--- config.mk ---
export PLATFORM = asap7
export DESIGN_NAME = mdu_sequencer
export DESIGN_NICKNAME = d
export VERILOG_FILES = /design/src/rtl/pipes.sv /design/src/rtl/mdu_div_step.sv /design/src/rtl/mdu_sequencer.sv
export SDC_FILE = /design/constraint.sdc
export NUM_CORES = 2
export LEC_CHECK = 0
export ABC_AREA = 1
export BUFFER_PORTS_ARGS = -buffer_cell BUFx2_ASAP7_75t_R
export CAP_MARGIN = 10
export CORE_ASPECT_RATIO = 0.5
export CORE_MARGIN = 1
export CORE_UTILIZATION = 50
export CORNER = BC
export DETAILED_ROUTE_END_ITERATION = 7
export PLACE_DENSITY = 0.71
export SETUP_SLACK_MARGIN = 50.0
export SYNTH_ARGS = -nofsm -noshare
export SYNTH_HDL_FRONTEND = slang
export SYNTH_SLANG_ARGS = --single-unit
--- constraint.sdc ---
# times in ps, capacitances in fF
create_clock -name clk -period 535 [get_ports clk]
set_input_delay 0 -clock clk [delete_from_list [all_inputs] [get_ports clk]]
set_output_delay 0 -clock clk [all_outputs]
set_load 3 [all_outputs]
--- src/rtl/pipes.sv ---
// Shared MDU types and constants.
//  mdu_op_t    : operation code driven by the decoder into the multiply/divide unit
//  mdu_state_t : sequencer FSM states
//  MDU_ITER_D  : iteration count for 64-bit ops
//  MDU_ITER_W  : iteration count for W (32-bit) ops
package pipes;

  typedef enum logic [3:0] {
    MduMul   = 4'd0,
    MduMulw  = 4'd1,
    MduDiv   = 4'd2,
    MduDivu  = 4'd3,
    MduRem   = 4'd4,
    MduRemu  = 4'd5,
    MduDivw  = 4'd6,
    MduDivuw = 4'd7,
    MduRemw  = 4'd8,
    MduRemuw = 4'd9
  } mdu_op_t;

  typedef enum logic [2:0] {
    StIdle,
    StMul,
    StDiv,
    StFix,
    StDone
  } mdu_state_t;

  localparam int unsigned MDU_ITER_D = 64;
  localparam int unsigned MDU_ITER_W = 32;

endpackage

--- src/rtl/mdu_div_step.sv ---
// One combinational restoring-division step.
//  rem_i/quo_i : partial remainder and dividend/quotient shift register
//  divisor_i   : divisor magnitude
//  rem_o/quo_o : next partial remainder and shift register (new quotient bit in LSB)
module mdu_div_step #(
  parameter int unsigned Width = 64
) (
  input  logic [Width-1:0] rem_i,
  input  logic [Width-1:0] quo_i,
  input  logic [Width-1:0] divisor_i,
  output logic [Width-1:0] rem_o,
  output logic [Width-1:0] quo_o
);

  // One extra bit: the shifted remainder can exceed Width bits before the subtract.
  logic [Width:0] rem_sh;
  logic [Width:0] diff;

  assign rem_sh = {rem_i, quo_i[Width-1]};
  assign diff   = rem_sh - {1'b0, divisor_i};

  always_comb begin
    if (diff[Width]) begin
      // Borrow: divisor did not fit, keep the shifted remainder.
      rem_o = rem_sh[Width-1:0];
      quo_o = {quo_i[Width-2:0], 1'b0};
    end else begin
      rem_o = diff[Width-1:0];
      quo_o = {quo_i[Width-2:0], 1'b1};
    end
  end

endmodule

--- src/rtl/mdu_sequencer.sv ---
// Multi-cycle RV64M multiply/divide sequencer: radix-2 shift-add multiply, restoring divide.
//  clk, reset      : clock, synchronous active-high reset
//  start, mduop    : op request (accepted only while ready), operation code
//  src_a, src_b    : rs1 / rs2 operands, sampled only in the accept cycle
//  flush           : abort current op; result keeps its previous value
//  ready           : idle and able to accept
//  busy            : op in flight (iterate and fix-up cycles)
//  done, result    : one-cycle done pulse; result held until next accept
module mdu_sequencer
  import pipes::*;
(
  input  logic        clk,
  input  logic        reset,
  input  logic        start,
  input  mdu_op_t     mduop,
  input  logic [63:0] src_a,
  input  logic [63:0] src_b,
  input  logic        flush,
  output logic        ready,
  output logic        busy,
  output logic        done,
  output logic [63:0] result
);

  localparam int unsigned Xlen = 64;
  localparam int unsigned Half = Xlen / 2;
  localparam int unsigned CntW = $clog2(MDU_ITER_D);

  function automatic logic op_is_w(mdu_op_t op);
    return op inside {MduMulw, MduDivw, MduDivuw, MduRemw, MduRemuw};
  endfunction

  function automatic logic op_is_mul(mdu_op_t op);
    return op inside {MduMul, MduMulw};
  endfunction

  function automatic logic op_is_rem(mdu_op_t op);
    return op inside {MduRem, MduRemu, MduRemw, MduRemuw};
  endfunction

  function automatic logic op_is_signed(mdu_op_t op);
    return op inside {MduDiv, MduRem, MduDivw, MduRemw};
  endfunction

  // hi/lo/opnd are shared: MUL uses them as accumulator/multiplier/multiplicand,
  // DIV as remainder/quotient shift register/divisor.
  mdu_state_t       state_q, state_d;
  logic [CntW-1:0]  cnt_q, cnt_d;
  mdu_op_t          op_q, op_d;
  logic [Xlen-1:0]  hi_q, hi_d;
  logic [Xlen-1:0]  lo_q, lo_d;
  logic [Xlen-1:0]  opnd_q, opnd_d;
  logic             neg_quo_q, neg_quo_d;
  logic             neg_rem_q, neg_rem_d;
  logic [Xlen-1:0]  result_q, result_d;

  // Accept-cycle operand preparation.
  mdu_op_t         acc_op;
  logic            acc_w, acc_sgn, a_neg, b_neg, acc_dz, acc_ovf;
  logic [Xlen-1:0] a_ext, b_ext, a_mag, b_mag;

  always_comb begin
    // Undefined encodings fall back to MUL.
    acc_op = mduop inside {[MduMul:MduRemuw]} ? mduop : MduMul;
    acc_w  = op_is_w(acc_op);
    acc_sgn = op_is_signed(acc_op);
    if (acc_w && acc_sgn) begin
      a_ext = {{Half{src_a[Half-1]}}, src_a[Half-1:0]};
      b_ext = {{Half{src_b[Half-1]}}, src_b[Half-1:0]};
    end else if (acc_w) begin
      a_ext = {{Half{1'b0}}, src_a[Half-1:0]};
      b_ext = {{Half{1'b0}}, src_b[Half-1:0]};
    end else begin
      a_ext = src_a;
      b_ext = src_b;
    end
    a_neg   = acc_sgn & a_ext[Xlen-1];
    b_neg   = acc_sgn & b_ext[Xlen-1];
    a_mag   = a_neg ? -a_ext : a_ext;
    b_mag   = b_neg ? -b_ext : b_ext;
    acc_dz  = (b_ext == '0);
    // After sign extension both widths reduce to "dividend is the most negative value".
    acc_ovf = acc_sgn && (b_ext == '1) &&
              (acc_w ? (a_ext == {{(Half + 1){1'b1}}, {(Half - 1){1'b0}}})
                     : (a_ext == {1'b1, {(Xlen - 1){1'b0}}}));
  end

  logic [Xlen-1:0] step_rem, step_quo;

  mdu_div_step #(
    .Width(Xlen)
  ) u_div_step (
    .rem_i    (hi_q),
    .quo_i    (lo_q),
    .divisor_i(opnd_q),
    .rem_o    (step_rem),
    .quo_o    (step_quo)
  );

  // Fix-up: sign correction, quotient/remainder select, W sign extension.
  logic            fix_neg;
  logic [Xlen-1:0] fix_sel, fix_val, fix_res;

  always_comb begin
    fix_sel = (op_is_mul(op_q) || op_is_rem(op_q)) ? hi_q : lo_q;
    fix_neg = !op_is_mul(op_q) && (op_is_rem(op_q) ? neg_rem_q : neg_quo_q);
    fix_val = fix_neg ? -fix_sel : fix_sel;
    fix_res = op_is_w(op_q) ? {{Half{fix_val[Half-1]}}, fix_val[Half-1:0]} : fix_val;
  end

  always_comb begin
    state_d   = state_q;
    cnt_d     = cnt_q;
    op_d      = op_q;
    hi_d      = hi_q;
    lo_d      = lo_q;
    opnd_d    = opnd_q;
    neg_quo_d = neg_quo_q;
    neg_rem_d = neg_rem_q;
    result_d  = result_q;

    unique case (state_q)
      StIdle: begin
        if (start && !flush) begin
          op_d      = acc_op;
          cnt_d     = acc_w ? CntW'(MDU_ITER_W - 1) : CntW'(MDU_ITER_D - 1);
          neg_quo_d = 1'b0;
          neg_rem_d = 1'b0;
          if (op_is_mul(acc_op)) begin
            hi_d    = '0;
            lo_d    = src_b;
            opnd_d  = src_a;
            state_d = StMul;
          end else if (acc_dz) begin
            hi_d    = a_ext;
            lo_d    = '1;
            state_d = StFix;
          end else if (acc_ovf) begin
            hi_d    = '0;
            lo_d    = a_ext;
            state_d = StFix;
          end else begin
            hi_d      = '0;
            // W dividends sit in the upper half so 32 steps shift them fully through.
            lo_d      = acc_w ? {a_mag[Half-1:0], {Half{1'b0}}} : a_mag;
            opnd_d    = b_mag;
            neg_quo_d = a_neg ^ b_neg;
            neg_rem_d = a_neg;
            state_d   = StDiv;
          end
        end
      end
      StMul: begin
        hi_d   = hi_q + (lo_q[0] ? opnd_q : '0);
        opnd_d = opnd_q << 1;
        lo_d   = lo_q >> 1;
        if (cnt_q == '0) state_d = StFix;
        else             cnt_d   = cnt_q - 1'b1;
      end
      StDiv: begin
        hi_d = step_rem;
        lo_d = step_quo;
        if (cnt_q == '0) state_d = StFix;
        else             cnt_d   = cnt_q - 1'b1;
      end
      StFix: begin
        result_d = fix_res;
        state_d  = StDone;
      end
      StDone:  state_d = StIdle;
      default: state_d = StIdle;
    endcase

    if (flush) begin
      state_d  = StIdle;
      result_d = result_q;
    end
  end

  always_ff @(posedge clk) begin
    if (reset) begin
      state_q   <= StIdle;
      cnt_q     <= '0;
      op_q      <= MduMul;
      hi_q      <= '0;
      lo_q      <= '0;
      opnd_q    <= '0;
      neg_quo_q <= 1'b0;
      neg_rem_q <= 1'b0;
      result_q  <= '0;
    end else begin
      state_q   <= state_d;
      cnt_q     <= cnt_d;
      op_q      <= op_d;
      hi_q      <= hi_d;
      lo_q      <= lo_d;
      opnd_q    <= opnd_d;
      neg_quo_q <= neg_quo_d;
      neg_rem_q <= neg_rem_d;
      result_q  <= result_d;
    end
  end

  assign ready  = (state_q == StIdle);
  assign busy   = (state_q == StMul) || (state_q == StDiv) || (state_q == StFix);
  assign done   = (state_q == StDone);
  assign result = result_q;

endmodule

==> out/metrics.yaml <==
cells_and_area:
  fillers: 5785
  antenna_cells: 0
  postLayoutCoreUtil: 0.5479
  layout.cells.most_common_list: "684 x BUFx2_ASAP7_75t_R, 676 x INVx1_ASAP7_75t_R, 657 x AO21x1_ASAP7_75t_R, 560 x NOR2x1_ASAP7_75t_R, 522 x AOI21x1_ASAP7_75t_R"
  post_route_cells_drive_above_1_share: 0.3051
  final_nets: 5910
  fin_area_um2: 606.7
  ff_latch_area_um2: 79.02
  multi_input_comb_area_um2: 427.3
  layout.cells.most_common: "BUFx2_ASAP7_75t_R"
  flow.area_growth_from_synthesis_pct: 8.846
detailed_routing:
  detailedRoute.firstPassIterationCount: 5
  routed_wirelength_um: 19290
  detailedRoute.firstIterationViolations: 1011
  antenna_left: 0
  drc: 0
  via_per_inst: 8.652
  detail_route.wl_per_cell_um: 3.216
  routed-via-count: 51900
job:
  number_of_max_cap_violations: 0
floorplan:
  die_area_um2: 1261
  floorplan.rows: 87
  initial_core_util: 0.5034
  io-pin-count: 203
  die_w_um: 49.22
  core_area_um2: 1107
  height_of_the_die_um: 25.61
placement:
  placement.io_buffers: 202
  preCtsSetupSlack_ps: 66.62
  hpwlAfterDp_um: 15400
  gp_congestion: 0.7260
  postPlaceCellArea_um2: 563.1
critical_path:
  worstSetupStartpoint: "op_q[3]"
  worstPathRequired_ps: 588
  data_arrival_at_the_endpoint_of_the_critical_path_ps: 519
  cp-end-kind: "register"
  worstSetupPathType: "register to register"
  cp_max_fo: 63
  start_kind: "register"
  timing.rr.start: "op_q[3]"
timing:
  setup_viol: 0
  minimum_clock_period_ps: 465.9
  post-route-period-util: 0.8708
  setup_ws_post_layout_ps: 69.12
  clock.fmax_mhz: 2146
  setup_tns_ps: 0
  worst_pin_slew_ps: 269.5
  worst_slew_margin_relative_to_its_limit: 0.1578
  hold_violations: 0
  rsz_0062_raised_after_global_routing: "no"
  skew_ps: 8.047
  maxSlewViolCount: 0
power:
  static-leakage-power_nw: 395.9
  power.ir.vdd_worst_uv: 3808
  powerDensity_nw_per_um2: 8750
clocking:
  tritoncts.num_buffers: 16
  cts_htree_levels: 1
  max-clock-path-buffers: 3
  clk_pin_slew_ps: 18
  clockRootBuffer: "BUFx16f_ASAP7_75t_R"
  cts.sinks: 271
  tritoncts: "built"
  insertion_delay_ps: 66
synthesis:
  yosysWarningCount: 1
  syn-cell-area_um2: 557.4
  synthesis.instances: 5291
  asyncSetResetFlopFracSynth: 0
  syn-num-nets: 5429
  ys_dominant_reg_cell: "DFFHQNx1_ASAP7_75t_R"
  netlist-cell-type-count: 45
  synth_area_per_cell_um2: 0.1054
  synth_seq_area_share: 0.1418
  post_synthesis_sequential_element_count: 271
global_routing:
  grt.overflow.total: 0
  grt_util_all_layers: 0.1769
  vias_in_the_first_global_route: 44640
  grt_start_max_net_pins: 103
  grt_pass1_wl_um: 27170
run_status:
  run_status: "completed"
min_path:
  worstHoldStart: "src_a[33]"
  worst_hold_path_type: "input port to register"
[through the flow]
| stage | power [mW] | hold WS [ps] | std cells |
|---|---|---|---|
| final | 5.309 | 5.597 | 5999 |
| after global routing | 5.406 | 2.649 | 5999 |
| after CTS | 5.210 | 0.1010 | 5998 |
| after detailed placement | 4.371 | 26.37 | 5489 |
| after global placement | 4.350 | 25.97 | 5489 |
| after floorplan | 3.893 | 4.066 | 5291 |
[routing by layer]
layer	wire [um]	global-route usage
M2	6347	0.4034
M3	7870	0.3054
M4	4338	0.1283
M5	691	0.03503
M6	45	0
M7	0	0
[synth_stat cells (all sizes together), types with 171 or more instances]
| cell type | n | area [um^2] |
|---|---|---|
| AND2 | 312 | 27.29 |
| AND3 | 205 | 17.93 |
| AO21 | 657 | 57.47 |
| AOI21 | 522 | 60.89 |
| BUF | 273 | 21.35 |
| DFFHQN | 271 | 79.02 |
| INV | 686 | 30.17 |
| NAND2 | 495 | 43.48 |
| NOR2 | 567 | 49.95 |
| OA21 | 341 | 34.80 |
| OAI21 | 339 | 39.54 |
| XOR2 | 171 | 27.42 |
[registers in the layout, indices dropped and copies added, names as in the netlist]
register and cells:
op_q 4, cnt_q 6, hi_q 64, state_q 3, lo_q 64, result 64, opnd_q 64, neg_quo_q 1
neg_rem_q 1
[timing repair]
item	4_1_cts	5_1_grt
setup buffers	0	0
hold buffers	482	0
hold endpoints to repair	195	0
gates resized for setup	0	0
[cell type report]
type	instances	share of cell area
clock inverters	9	0.002283
inverters	686	0.04979
clock buffers	18	0.01127
flip-flops and latches	271	0.1302
well taps	218	0.01048
repair buffers	736	0.09165
multi-input cells	4061	0.7043
[critical path, stage by stage (launching register included)]
cell                  delay [ps]
DFFHQNx1_ASAP7_75t_R          53
OAI21x1_ASAP7_75t_R           58
BUFx6f_ASAP7_75t_R            34
BUFx6f_ASAP7_75t_R            23
OA21x2_ASAP7_75t_R            41
NOR2x1_ASAP7_75t_R            10
INVx1_ASAP7_75t_R             14
NOR3x1_ASAP7_75t_R            17
NAND3x1_ASAP7_75t_R           25
NAND2x1_ASAP7_75t_R           11
XOR2x2_ASAP7_75t_R            23
OA21x2_ASAP7_75t_R            39
BUFx6f_ASAP7_75t_R            32
AOI21x1_ASAP7_75t_R           11
[power breakdown]
group	internal, mW	total, mW	switching [mW]
clock network	0.397	0.724	0.327
logic	1.47	3.54	2.08
registers	0.901	1.04	0.141
[worst paths after layout]
| check | end | slack [ps] | depth (start not counted) |
|---|---|---|---|
| setup / recovery | result[59] | 69 | 13 |
| hold / removal | opnd_q[33] | 6 | 7 |
| setup reg to reg | result[59] | 69 | 13 |
| hold reg to reg | opnd_q[0] | 43 | 1 |
[cell families (layout without fill, tap and decap cells)]
kind of cell             Yosys count  after routing  synth area share
AND/OR/NAND/NOR                 1746           1746            0.2896
adder cells (fa/ha/maj)            5              5          0.001439
AO/OA/AOI/OAI                   2018           2018            0.3908
XOR/XNOR                         292            292           0.08401
flip-flops                       271            271            0.1418
buffers and inverters            959           1449           0.09241
Power figures use the tool's default switching activity.
